===== src/rtl/log2_pkg.sv =====
// Shared definitions for the fixed-point log2 unit: FSM encoding and the
// accumulator width and saturation limits derived from IW, FW and G.
package log2_pkg;

    typedef enum logic [2:0] {
        S_IDLE,
        S_NORM,
        S_FRAC,
        S_ACC,
        S_OUT
    } state_t;

    // Limits come back at this fixed width; callers slice off the low OW bits.
    localparam int MAX_OW = 256;

    function automatic int calc_ow(input int iw, input int fw, input int g);
        return iw + fw + g;
    endfunction

    function automatic logic [MAX_OW-1:0] calc_minv(input int ow);
        return MAX_OW'(1) << (ow - 1);
    endfunction

    function automatic logic [MAX_OW-1:0] calc_maxv(input int ow);
        return (MAX_OW'(1) << (ow - 1)) - MAX_OW'(1);
    endfunction

endpackage


===== src/rtl/log2_frac_step.sv =====
// One squaring iteration of the fractional log2 loop: squares the Q1.FW
// mantissa, emits one result bit and renormalises the square back into [1,2).
module log2_frac_step #(
    parameter int FW = 32
) (
    input  logic [FW:0] m_in,
    output logic        bit_out,
    output logic [FW:0] m_out
);

    logic [2*FW+1:0] m_ext;
    logic [2*FW+1:0] sq;

    // NOTE: combinational logic uses blocking '=' and assigns every output on
    // every path, so no latch can be inferred.
    always_comb begin
        m_ext   = {{(FW+1){1'b0}}, m_in};
        sq      = m_ext * m_ext;
        bit_out = sq[2*FW+1];
        m_out   = bit_out ? sq[2*FW+1:FW+1] : sq[2*FW:FW];
    end

endmodule


===== src/rtl/log2_acc.sv =====
// Fixed-point log2 with optional saturating accumulation of log2 terms,
// handshaked on both sides; one operand in flight at a time.
module log2_acc
    import log2_pkg::*;
#(
    parameter  int IW    = 32,
    parameter  int FW    = 32,
    parameter  int G     = 8,
    parameter  int CNT_W = 16,
    localparam int W     = IW + FW,
    localparam int OW    = calc_ow(IW, FW, G)
) (
    input  logic                 iCLK,
    input  logic                 iRST,
    input  logic                 iMode,
    input  logic [W-1:0]         iX,
    input  logic                 iLast,
    input  logic                 iValid,
    output logic                 oReady,
    output logic [OW-1:0]        oY,
    output logic [CNT_W-1:0]     oCount,
    output logic                 oNegInf,
    output logic                 oValid,
    input  logic                 iReady
);

    localparam int IPW = OW - FW;
    localparam int CW  = $clog2(W) + 1;
    localparam int KW  = $clog2(FW) + 1;

    localparam logic [MAX_OW-1:0] MINV_X = calc_minv(OW);
    localparam logic [MAX_OW-1:0] MAXV_X = calc_maxv(OW);
    localparam logic [OW-1:0]     MINV   = MINV_X[OW-1:0];
    localparam logic [OW-1:0]     MAXV   = MAXV_X[OW-1:0];

    state_t               state;
    logic [W-1:0]         sr;
    logic [CW-1:0]        c;
    logic [FW:0]          m;
    logic [FW-1:0]        frac;
    logic [KW-1:0]        k;
    logic                 mode_q;
    logic                 last_q;
    logic                 zero_q;
    logic signed [OW-1:0] acc_sum;
    logic [CNT_W-1:0]     acc_cnt;
    logic                 acc_neg;

    logic                 step_bit;
    logic [FW:0]          m_next;
    logic signed [31:0]   ip32;
    logic signed [OW-1:0] term;
    logic signed [OW:0]   sum_wide;
    logic signed [OW-1:0] sum_next;
    logic [CNT_W-1:0]     cnt_next;
    logic                 neg_next;

    log2_frac_step #(.FW(FW)) u_step (
        .m_in    (m),
        .bit_out (step_bit),
        .m_out   (m_next)
    );

    assign oReady = (state == S_IDLE);

    always_comb begin
        ip32     = 32'(IW - 1) - 32'(c);
        term     = zero_q ? MINV : {IPW'(ip32), frac};
        sum_wide = {acc_sum[OW-1], acc_sum} + {term[OW-1], term};
        // A zero anywhere in the sequence pins the sum at minus infinity.
        if (acc_neg || zero_q) begin
            sum_next = MINV;
        end else if (sum_wide[OW] != sum_wide[OW-1]) begin
            sum_next = sum_wide[OW] ? MINV : MAXV;
        end else begin
            sum_next = sum_wide[OW-1:0];
        end
        cnt_next = (&acc_cnt) ? acc_cnt : acc_cnt + CNT_W'(1);
        neg_next = acc_neg | zero_q;
    end

    // NOTE: only control state, outputs and the accumulator are reset; the
    // datapath registers are always loaded before they are read.
    always_ff @(posedge iCLK) begin
        if (iRST) begin
            state   <= S_IDLE;
            oY      <= '0;
            oCount  <= '0;
            oNegInf <= 1'b0;
            oValid  <= 1'b0;
            acc_sum <= '0;
            acc_cnt <= '0;
            acc_neg <= 1'b0;
        end else begin
            case (state)
                S_IDLE: begin
                    if (iValid) begin
                        sr     <= iX;
                        c      <= '0;
                        k      <= '0;
                        mode_q <= iMode;
                        last_q <= iLast;
                        zero_q <= (iX == '0);
                        state  <= (iX == '0) ? S_ACC : S_NORM;
                    end
                end
                S_NORM: begin
                    if (!sr[W-1]) begin
                        sr <= sr << 1;
                        c  <= c + CW'(1);
                    end else begin
                        m     <= sr[W-1 -: FW+1];
                        state <= S_FRAC;
                    end
                end
                S_FRAC: begin
                    m    <= m_next;
                    frac <= (frac << 1) | FW'(step_bit);
                    k    <= k + KW'(1);
                    if (k == KW'(FW - 1)) begin
                        state <= S_ACC;
                    end
                end
                S_ACC: begin
                    if (!mode_q) begin
                        // Single-mode operands never touch an open sequence.
                        oY      <= term;
                        oCount  <= CNT_W'(1);
                        oNegInf <= zero_q;
                        oValid  <= 1'b1;
                        state   <= S_OUT;
                    end else if (last_q) begin
                        oY      <= sum_next;
                        oCount  <= cnt_next;
                        oNegInf <= neg_next;
                        oValid  <= 1'b1;
                        acc_sum <= '0;
                        acc_cnt <= '0;
                        acc_neg <= 1'b0;
                        state   <= S_OUT;
                    end else begin
                        acc_sum <= sum_next;
                        acc_cnt <= cnt_next;
                        acc_neg <= neg_next;
                        state   <= S_IDLE;
                    end
                end
                S_OUT: begin
                    if (iReady) begin
                        oValid <= 1'b0;
                        state  <= S_IDLE;
                    end
                end
                default: state <= S_IDLE;
            endcase
        end
    end

endmodule


===== config.mk =====
export PLATFORM = asap7
export DESIGN_NAME = log2_acc
export DESIGN_NICKNAME = d
export VERILOG_FILES = /design/src/rtl/log2_pkg.sv /design/src/rtl/log2_frac_step.sv /design/src/rtl/log2_acc.sv
export SDC_FILE = /design/constraint.sdc
export NUM_CORES = 2
export LEC_CHECK = 0
export ABC_CLOCK_PERIOD_IN_PS = 1685
export BUFFER_PORTS_ARGS = -buffer_cell BUFx3_ASAP7_75t_R
export CAP_MARGIN = 30
export CORE_UTILIZATION = 30
export CORNER = BC
export CTS_BUF_LIST = BUFx8_ASAP7_75t_R
export DETAILED_ROUTE_END_ITERATION = 12
export GPL_TIMING_DRIVEN = 0
export PLACE_DENSITY = 0.51
export SLEW_MARGIN = 10
export SYNTH_ARGS = -nofsm -noshare
export SYNTH_HDL_FRONTEND = slang
export SYNTH_SLANG_ARGS = --single-unit

===== constraint.sdc =====
# times in ps, capacitances in fF
create_clock -name iCLK -period 1685 [get_ports iCLK]
set_input_delay 337 -clock iCLK [delete_from_list [all_inputs] [get_ports iCLK]]
set_output_delay 337 -clock iCLK [all_outputs]
set_load 0.5 [all_outputs]

===== asap7_excerpts/config.mk =====
# From asap7/config.mk (excerpt)
# The design's config.mk overrides what is set with ?=.
export DONT_USE_CELLS          = *x1p*_ASAP7* *xp*_ASAP7*
export DONT_USE_CELLS          += SDF* ICG*
export IO_PLACER_H             ?= M4
export IO_PLACER_V             ?= M5
export MIN_ROUTING_LAYER       ?= M2
export MIN_CLK_ROUTING_LAYER   ?= M4
export MAX_ROUTING_LAYER       ?= M7

===== asap7_excerpts/tech.lef =====
# From asap7/lef/asap7_tech_1x_201209.lef (excerpt)
LAYER M2
  TYPE ROUTING ;
  DIRECTION HORIZONTAL ;
  WIDTH 0.018 ;
  PITCH 0.045 0.036 ;
END M2
LAYER M3
  TYPE ROUTING ;
  DIRECTION VERTICAL ;
  PITCH 0.036 ;
  WIDTH 0.018 ;
END M3
LAYER M4
  TYPE ROUTING ;
  DIRECTION HORIZONTAL ;
  PITCH 0.048 ;
  WIDTH 0.024 ;
END M4
LAYER M5
  TYPE ROUTING ;
  DIRECTION VERTICAL ;
  PITCH 0.048 ;
  WIDTH 0.024 ;
END M5
LAYER M6
  TYPE ROUTING ;
  DIRECTION HORIZONTAL ;
  PITCH 0.064 ;
  WIDTH 0.032 ;
END M6
LAYER M7
  TYPE ROUTING ;
  DIRECTION VERTICAL ;
  PITCH 0.064 ;
  WIDTH 0.032 ;
  TYPE ROUTING ;
  DIRECTION VERTICAL ;
END M7
# From asap7/lef/asap7sc7p5t_28_R_1x_220121a.lef (excerpt)
SITE asap7sc7p5t
  CLASS CORE ;
  SIZE 0.054 BY 0.270 ;
END asap7sc7p5t

===== asap7_excerpts/setRC.tcl =====
# From asap7/setRC.tcl (excerpt)
# Resistance in kohm and capacitance in fF, per um of wire. Final timing uses extracted values instead.
set_layer_rc -layer M2 -resistance 4.62311E-02 -capacitance 1.84542E-01
set_layer_rc -layer M3 -resistance 3.63251E-02 -capacitance 1.53955E-01
set_layer_rc -layer M4 -resistance 2.03083E-02 -capacitance 1.89434E-01
set_layer_rc -layer M5 -resistance 1.93005E-02 -capacitance 1.71593E-01
set_layer_rc -layer M6 -resistance 1.18619E-02 -capacitance 1.76146E-01
set_layer_rc -layer M7 -resistance 1.25311E-02 -capacitance 1.47030E-01
set_wire_rc -signal -resistance 3.23151E-02 -capacitance 1.73323E-01
set_wire_rc -clock -resistance 5.13971E-02 -capacitance 1.44549E-01

===== asap7_excerpts/cells.lib =====
/* Parts of the Liberty data used for synthesis and timing (excerpt, values as in the source).
   Cells: for some kinds of gate, the type with the most instances after synthesis. It also covers
   part of the worst setup path after layout. Some of that path's arcs have their delay table, in
   full. All files have the units and conditions of the first. Other cells, attributes and tables
   are omitted. */
/* asap7/lib/NLDM/asap7sc7p5t_AO_RVT_FF_nldm_211120.lib.gz */
library (asap7sc7p5t_AO_RVT_FF_nldm_211120) {
  delay_model : table_lookup;
  capacitive_load_unit (1,ff);
  leakage_power_unit : "1pW";
  time_unit : "1ps";
  voltage_unit : "1V";
  nom_temperature : 0;
  nom_voltage : 0.77;
  operating_conditions (PVT_0P77V_0C) {
    process : 1;
    temperature : 0;
    voltage : 0.77;
  }
  lu_table_template (delay_template_7x7_x1) {
    variable_1 : input_net_transition;
    variable_2 : total_output_net_capacitance;
  }
  cell (AO21x2_ASAP7_75t_R) {
    area : 0.10206;
    pin (Y) {
      direction : output;
      function : "(A1 * A2) + (B)";
      timing () {
        related_pin : "A2";
        timing_sense : positive_unate;
        timing_type : combinational;
        cell_rise (delay_template_7x7_x1) {
          index_1 ("5, 10, 20, 40, 80, 160, 320");
          index_2 ("1.44, 2.88, 5.76, 11.52, 23.04, 46.08, 92.16");
          values ( \
            "15.0702, 17.6039, 21.9583, 29.8937, 45.2308, 75.6512, 136.405", \
            "16.5757, 19.0694, 23.4483, 31.4018, 46.6684, 77.0979, 137.851", \
            "19.1779, 21.6981, 26.057, 33.9967, 49.3432, 79.7698, 140.532", \
            "22.9414, 25.502, 29.9545, 37.9342, 53.3079, 83.7399, 144.506", \
            "27.7747, 30.4032, 34.8592, 42.9282, 58.3882, 88.8906, 149.673", \
            "33.9105, 36.7729, 41.346, 49.4267, 64.6809, 95.2484, 156.081", \
            "41.2104, 44.4412, 49.3897, 57.6921, 73.0892, 103.37, 164.332" \
          );
        }
      }
    }
    pin (A1) {
      direction : input;
      capacitance : 0.619635;
      rise_capacitance : 0.619635;
      fall_capacitance : 0.612907;
    }
    pin (A2) {
      direction : input;
      capacitance : 0.635558;
      rise_capacitance : 0.635482;
      fall_capacitance : 0.635558;
    }
    pin (B) {
      direction : input;
      capacitance : 0.635811;
      rise_capacitance : 0.628616;
      fall_capacitance : 0.635811;
    }
  }
}
/* asap7/lib/NLDM/asap7sc7p5t_INVBUF_RVT_FF_nldm_220122.lib.gz */
library (asap7sc7p5t_INVBUF_RVT_FF_nldm_211120) {
  lu_table_template (delay_template_7x7_x1) {
    variable_1 : input_net_transition;
    variable_2 : total_output_net_capacitance;
  }
  cell (BUFx2_ASAP7_75t_R) {
    area : 0.0729;
    leakage_power () {
      value : 86.9786;
    }
    pin (Y) {
      direction : output;
      function : "A";
    }
    pin (A) {
      direction : input;
      capacitance : 0.577042;
      rise_capacitance : 0.577042;
      fall_capacitance : 0.576706;
    }
  }
  cell (INVx1_ASAP7_75t_R) {
    area : 0.04374;
    leakage_power () {
      value : 32.6162;
    }
    pin (Y) {
      direction : output;
      function : "!A";
      timing () {
        related_pin : "A";
        timing_sense : negative_unate;
        timing_type : combinational;
        cell_fall (delay_template_7x7_x1) {
          index_1 ("5, 10, 20, 40, 80, 160, 320");
          index_2 ("0.72, 1.44, 2.88, 5.76, 11.52, 23.04, 46.08");
          values ( \
            "4.69356, 6.37879, 9.72935, 16.3992, 29.7051, 56.2699, 109.458", \
            "5.91043, 7.93671, 11.3697, 17.9746, 31.2557, 57.8164, 110.967", \
            "7.4414, 10.1602, 14.3589, 21.2492, 34.4354, 61.0358, 114.182", \
            "9.35102, 13.0167, 18.6943, 27.2499, 40.9069, 67.4718, 120.526", \
            "11.6061, 16.525, 24.021, 35.6269, 53.035, 80.1167, 133.667", \
            "14.0438, 20.6049, 30.6629, 45.8437, 69.4384, 104.651, 159.314", \
            "15.9662, 24.7547, 38.2493, 58.9832, 90.5531, 137.12, 207.424" \
          );
        }
      }
    }
    pin (A) {
      direction : input;
      capacitance : 0.683716;
      rise_capacitance : 0.683678;
      fall_capacitance : 0.683716;
    }
  }
}
/* asap7/lib/NLDM/asap7sc7p5t_SIMPLE_RVT_FF_nldm_211120.lib.gz */
library (asap7sc7p5t_SIMPLE_RVT_FF_nldm_250407) {
  cell (FAx1_ASAP7_75t_R) {
    area : 0.20412;
    cell_leakage_power : 145.43;
    leakage_power () {
      value : 145.43;
    }
    pin (CON) {
      direction : output;
      function : "(!A * !B) + (!A * !CI) + (!B * !CI)";
    }
    pin (SN) {
      direction : output;
      function : "(A * B * !CI) + (A * !B * CI) + (!A * B * CI) + (!A * !B * !CI)";
    }
    pin (A) {
      direction : input;
      capacitance : 2.04328;
      rise_capacitance : 2.04328;
      fall_capacitance : 2.0414;
    }
    pin (B) {
      direction : input;
      capacitance : 2.24198;
      rise_capacitance : 2.23871;
      fall_capacitance : 2.24198;
    }
    pin (CI) {
      direction : input;
      capacitance : 1.65129;
      rise_capacitance : 1.64904;
      fall_capacitance : 1.65129;
    }
  }
  cell (NOR2x1_ASAP7_75t_R) {
    area : 0.08748;
    cell_leakage_power : 45.8729;
    leakage_power () {
      value : 45.8729;
    }
    pin (Y) {
      direction : output;
      function : "(!A * !B)";
    }
    pin (A) {
      direction : input;
      capacitance : 1.08944;
      rise_capacitance : 1.05275;
      fall_capacitance : 1.08944;
    }
    pin (B) {
      direction : input;
      capacitance : 1.10419;
      rise_capacitance : 1.10419;
      fall_capacitance : 1.10223;
    }
  }
  cell (XNOR2x2_ASAP7_75t_R) {
    area : 0.16038;
    cell_leakage_power : 154.365;
    leakage_power () {
      value : 154.365;
    }
    pin (Y) {
      direction : output;
      function : "(A * B) + (!A * !B)";
    }
    pin (A) {
      direction : input;
      capacitance : 1.08224;
      rise_capacitance : 1.07583;
      fall_capacitance : 1.08224;
    }
    pin (B) {
      direction : input;
      capacitance : 1.01434;
      rise_capacitance : 1.01434;
      fall_capacitance : 0.918217;
    }
  }
}

The excerpt's cells in the synthesized netlist:

Cells by type
* INVx1: count 1307, area of all instances 57.168 sq um
* FAx1: count 593, area of all instances 121.043 sq um
* XNOR2x2: count 553, area of all instances 88.690 sq um
* NOR2x1: count 508, area of all instances 44.440 sq um
* BUFx2: count 358, area of all instances 26.098 sq um
* AO21x2: count 2, area of all instances 0.204 sq um
* other types (42): count 3068, area of all instances 397.188 sq um
* total: count 6389, area of all instances 734.832 sq um

Cell delays on the worst setup path of the routed design:

Loads are pin plus wire capacitance. Wire resistance can move a delay away from a plain table lookup.

* path kind: register to register
* launch clock arrival: 68.6 ps

Arcs
* DFFHQNx1: timing arc CLK -> QN, transitions rise -> rise, wire delay to the input 0.0 ps, input transition 11.8 ps, load 0.61 fF, cell delay 35.3 ps, output arrival 103.9 ps
* BUFx2: timing arc A -> Y, transitions rise -> rise, wire delay to the input 0.0 ps, input transition 11.6 ps, load 16.45 fF, cell delay 33.1 ps, output arrival 137.0 ps
* BUFx2: timing arc A -> Y, transitions rise -> rise, wire delay to the input 4.0 ps, input transition 57.0 ps, load 19.67 fF, cell delay 43.7 ps, output arrival 184.7 ps
* BUFx2: timing arc A -> Y, transitions rise -> rise, wire delay to the input 8.2 ps, input transition 71.5 ps, load 18.22 fF, cell delay 44.9 ps, output arrival 237.8 ps
* BUFx2: timing arc A -> Y, transitions rise -> rise, wire delay to the input 7.5 ps, input transition 66.0 ps, load 21.08 fF, cell delay 46.6 ps, output arrival 291.9 ps
* NOR2x1: timing arc B -> Y, transitions rise -> fall, wire delay to the input 12.0 ps, input transition 79.8 ps, load 2.18 fF, cell delay 22.2 ps, output arrival 326.1 ps
* FAx1: timing arc A -> SN, transitions fall -> fall, wire delay to the input 0.2 ps, input transition 27.7 ps, load 4.40 fF, cell delay 77.7 ps, output arrival 404.0 ps
* INVx1: timing arc A -> Y, transitions fall -> rise, wire delay to the input 0.2 ps, input transition 89.6 ps, load 1.70 fF, cell delay 23.2 ps, output arrival 427.4 ps
* FAx1: timing arc CI -> CON, transitions rise -> fall, wire delay to the input 0.1 ps, input transition 28.7 ps, load 0.80 fF, cell delay 17.4 ps, output arrival 445.0 ps
* FAx1: timing arc CON -> SN, transitions fall -> rise, wire delay to the input 0.0 ps, input transition 33.8 ps, load 0.79 fF, cell delay 15.9 ps, output arrival 460.8 ps
* INVx1: timing arc A -> Y, transitions rise -> fall, wire delay to the input 0.1 ps, input transition 34.8 ps, load 2.09 fF, cell delay 14.6 ps, output arrival 475.5 ps
* FAx1: timing arc A -> CON, transitions fall -> rise, wire delay to the input 0.1 ps, input transition 18.6 ps, load 2.90 fF, cell delay 28.7 ps, output arrival 504.3 ps
* (+14 left out)
* OR4x1: timing arc A -> Y, transitions fall -> fall, wire delay to the input 0.1 ps, input transition 6.7 ps, load 1.02 fF, cell delay 23.2 ps, output arrival 879.5 ps
* AO21x1: timing arc B -> Y, transitions fall -> fall, wire delay to the input 0.1 ps, input transition 11.4 ps, load 3.43 fF, cell delay 23.0 ps, output arrival 902.7 ps
* AO21x1: timing arc A1 -> Y, transitions fall -> fall, wire delay to the input 1.5 ps, input transition 21.8 ps, load 0.48 fF, cell delay 18.2 ps, output arrival 922.4 ps
* OA211x2: timing arc B -> Y, transitions fall -> fall, wire delay to the input 0.0 ps, input transition 6.3 ps, load 7.54 fF, cell delay 33.6 ps, output arrival 956.1 ps
* OAI21x1: timing arc A1 -> Y, transitions fall -> rise, wire delay to the input 4.9 ps, input transition 32.6 ps, load 5.02 fF, cell delay 26.4 ps, output arrival 987.4 ps
* AO21x2: timing arc A2 -> Y, transitions rise -> rise, wire delay to the input 2.4 ps, input transition 40.7 ps, load 3.59 fF, cell delay 26.4 ps, output arrival 1016.3 ps
* AO21x2: timing arc A1 -> Y, transitions rise -> rise, wire delay to the input 0.6 ps, input transition 16.1 ps, load 2.16 fF, cell delay 18.2 ps, output arrival 1035.1 ps
* XNOR2x2: timing arc A -> Y, transitions rise -> fall, wire delay to the input 0.1 ps, input transition 10.8 ps, load 2.26 fF, cell delay 27.4 ps, output arrival 1062.6 ps
* BUFx3: timing arc A -> Y, transitions fall -> fall, wire delay to the input 0.2 ps, input transition 11.1 ps, load 12.93 fF, cell delay 23.4 ps, output arrival 1086.1 ps
* OA22x2: timing arc B1 -> Y, transitions fall -> fall, wire delay to the input 1.5 ps, input transition 26.7 ps, load 0.93 fF, cell delay 22.8 ps, output arrival 1110.5 ps
* OA211x2: timing arc B -> Y, transitions fall -> fall, wire delay to the input 0.1 ps, input transition 7.6 ps, load 1.95 fF, cell delay 27.3 ps, output arrival 1137.9 ps
* AOI21x1: timing arc B -> Y, transitions fall -> rise, wire delay to the input 0.3 ps, input transition 12.8 ps, load 1.11 fF, cell delay 10.8 ps, output arrival 1149.0 ps

* data arrival time: 1149.2 ps
* data required time: 1741.9 ps
* slack: 592.7 ps

==> impl_results.md <==
- Worst-case clock skew: 6.78 ps
- Post-Place Cells: 7007
- Average cell area after synthesis: 0.115 um^2
- Number of buffers inserted by post-CTS setup repair: 0
- Kind of path behind the tightest hold check: reg2reg
- Number of buffers added by the clock tree synthesis step: 40
- Part of the cycle the worst path needs: 0.648
- Clock sink count: 327
- Ranking of synthesized cells by area: FAx1_ASAP7_75t_R 16%, DFFHQNx1_ASAP7_75t_R 13%, XNOR2x2_ASAP7_75t_R 12%, INVx1_ASAP7_75t_R 7.8%, NOR2x1_ASAP7_75t_R 6.0%
- Total number of H-tree levels: 2
- Hold Path Cell Cnt: 1
- Hold Fails Final Rpt: 0
- First-pass iteration count of the detailed router: 5
- Post-Synthesis Cell Area: 735 um^2
- Row count: 183
- Pin count of the biggest net entering global routing: 13
- First-pass GRT wire length: 33.4 mm
- Post-synth top area cell: FAx1_ASAP7_75t_R
- Worst R2R Path Depth: 33
- Post-route minimum period: 1092 ps
- Core Box Area: 2440 um^2
- Yosys top cell area share: 0.165
- Total routing resource utilization after global routing: 0.104
- Number of buffers added to fix hold violations after cts: 0
- Post-synth top flop: DFFHQNx1_ASAP7_75t_R
- Initial core utilization: 0.301
- Iteration-0 DRC count of the detailed router: 1270
- Clock buffer depth: 3
- Cell with the most instances on the worst path: FAx1_ASAP7_75t_R
- Normalized max-slew margin: 0.557
- List of most frequent post-synthesis cells: 1307 x INVx1_ASAP7_75t_R, 593 x FAx1_ASAP7_75t_R, 553 x XNOR2x2_ASAP7_75t_R, 508 x NOR2x1_ASAP7_75t_R, 358 x BUFx2_ASAP7_75t_R
- M4 wire length: 2.43 mm
- Worst setup SP type: flip-flop
- Fmax: 916 MHz
- Proportion of synthesized chip area in sequential cells: 0.130
- Clock insertion delay at the later pin of the skew report: 70 ps
- Number of endpoints failing setup at the final stage: 0
- Wire length the detailed router placed on M2: 8.80 mm
- Final cell count without fillers: 7080
- Vias after detailed routing: 56500
- DR WL M3: 11.7 mm
- Yosys reg bits: 327
- Type of the setup path with the least slack: reg2reg
- Share of layout cells above drive strength 1: 0.389
- Cts repair resizes: 0
- CTS clk-pin slew, worst paths: 12 ps
- Number of max-cap violations: 0
- Global placement routability congestion: 0.650
- Detailed placement HPWL: 19.1 mm
- Die area: 2650 um^2
- Count of warnings emitted by yosys: 1
- Congestion Overflow GR: 0
- Clock root cell: BUFx8_ASAP7_75t_R
- Routed wire length: 23.6 mm
- Status: complete, no violations
- CP peak stage delay: 78 ps
- TritonCTS clock tree: done
- Unrepaired setup endpoints after global routing: no
- Number of inserted diodes: 0
- Via count of the first global-routing pass: 50400
- Maximum fanout encountered on the critical timing path: 10
- Width of the chip: 51.5 um
- Syn Nets: 7052
- Antenna violation net count after detailed routing: 0
- Post-synth cell types: 48
- Critical path data arrival time: 1149 ps
- I/O pin count: 161
- Accumulated negative setup slack: 0 ps
- Synthesized netlist cell count: 6389
- Actual slew at the worst max-slew pin: 142 ps
- Top-count cell post-synth: INVx1_ASAP7_75t_R
- Endpoint class of the critical path: flip-flop
- Signed area change from the synthesized netlist to the final layout: 5.06%
- DRC violation count after routing: 0
- Pins over their slew limit: 0
- Req. time, crit path: 1742 ps
- Layout fillers: 11700
- Port Buffers: 160
- Average wire length per cell after detail routing: 3.33 um
- Async set-or-reset flop fraction in the synthesized netlist: 0
- Die height: 51.5 um
- Vias per inst: 7.98
- Critical Path Slowest Stage Cell: FAx1_ASAP7_75t_R
- Count of nets after finishing: 7254
## sequential cells by signal, summed over array words and instances (netlist names), 3 cells and up
signal / count
acc_sum: 72
c: 7
state: 3
acc_cnt: 16
sr: 64
oY: 72
frac: 32
k: 6
m: 33
oCount: 16
## path summary, 6_finish.rpt
path	from	to	slack (ps)
worst max-delay path	m[17]$_DFFE_PP_	m[3]$_DFFE_PP_	593
worst min-delay path	oY[10]$_SDFFE_PP0P_	oY[10]$_SDFFE_PP0P_	41
worst max register to register	m[17]$_DFFE_PP_	m[3]$_DFFE_PP_	593
worst min register to register	oY[10]$_SDFFE_PP0P_	oY[10]$_SDFFE_PP0P_	41
## worst max-delay path, delay by kind of cell, from the launching register on
family,cells,cell delay (ps)
adders and majority gates,8,369
DFF,1,35
AOI/OAI and AO/OA,9,207
and+or+nand+nor,4,89
buffers and inverters,10,273
xor gates and xnor gates,2,61
## metrics by stage
step	util	hold WS, ps	area [um^2]	worst slack [ps]
after detailed placement	0.312	40.0	762	614
after global routing	0.316	41.6	772	568
after CTS	0.316	41.0	772	613
final	0.316	40.6	772	593
after global placement	0.312	40.5	762	610
after floorplan	-	38.9	735	773
## logic make-up after synthesis
family,synth area share
buffers and inverters,0.115
adder cells (fa/ha/maj),0.214
XOR/XNOR,0.167
AO/OA/AOI/OAI,0.169
AND/OR/NAND/NOR,0.205
flip-flops,0.130
## layout make-up
type	count	area (um^2)	area share
inverters	1308	57.2	0.0741
repair buffers	160	14.0	0.0181
clock buffers	48	8.40	0.0109
flip-flops and latches	327	95.4	0.124
well taps	458	13.4	0.0173
multi-input cells	4385	555	0.719
clock inverters	25	1.43	0.00185
plain buffers	369	27.2	0.0352
## placed cells by master (no fill, tap or decap), types with 8 or more instances in the layout
cell type / n
OR5x1_ASAP7_75t_R: 20
AOI21x1_ASAP7_75t_R: 87
AO32x1_ASAP7_75t_R: 46
OAI21x1_ASAP7_75t_R: 65
FAx1_ASAP7_75t_R: 593
BUFx3_ASAP7_75t_R: 168
OA21x2_ASAP7_75t_R: 281
AND4x1_ASAP7_75t_R: 29
AND3x1_ASAP7_75t_R: 177
BUFx2_ASAP7_75t_R: 358
AOI22x1_ASAP7_75t_R: 13
INVx1_ASAP7_75t_R: 1320
AOI211x1_ASAP7_75t_R: 59
OA33x2_ASAP7_75t_R: 13
AO221x1_ASAP7_75t_R: 42
XNOR2x2_ASAP7_75t_R: 553
OR4x1_ASAP7_75t_R: 41
OAI22x1_ASAP7_75t_R: 86
AO22x1_ASAP7_75t_R: 8
AND2x2_ASAP7_75t_R: 254
MAJx2_ASAP7_75t_R: 278
BUFx8_ASAP7_75t_R: 48
OR3x1_ASAP7_75t_R: 166
NAND2x1_ASAP7_75t_R: 214
OA211x2_ASAP7_75t_R: 109
AO21x1_ASAP7_75t_R: 215
NOR2x1_ASAP7_75t_R: 508
OA22x2_ASAP7_75t_R: 19
DFFHQNx1_ASAP7_75t_R: 327
AND5x1_ASAP7_75t_R: 12
OR2x2_ASAP7_75t_R: 247
XOR2x2_ASAP7_75t_R: 209
## per-layer routing
metal | global-route usage | part of all wire
M4 | 0.0292 | 0.10
M3 | 0.218 | 0.50
M5 | 0.0179 | 0.028
M7 | 0 | 0.000085
M6 | 0 | 0.00051
M2 | 0.240 | 0.37
Power is left out: the tool's default activity adds up to more than one toggle a clock period on the data nets, which glitch-free logic cannot reach.
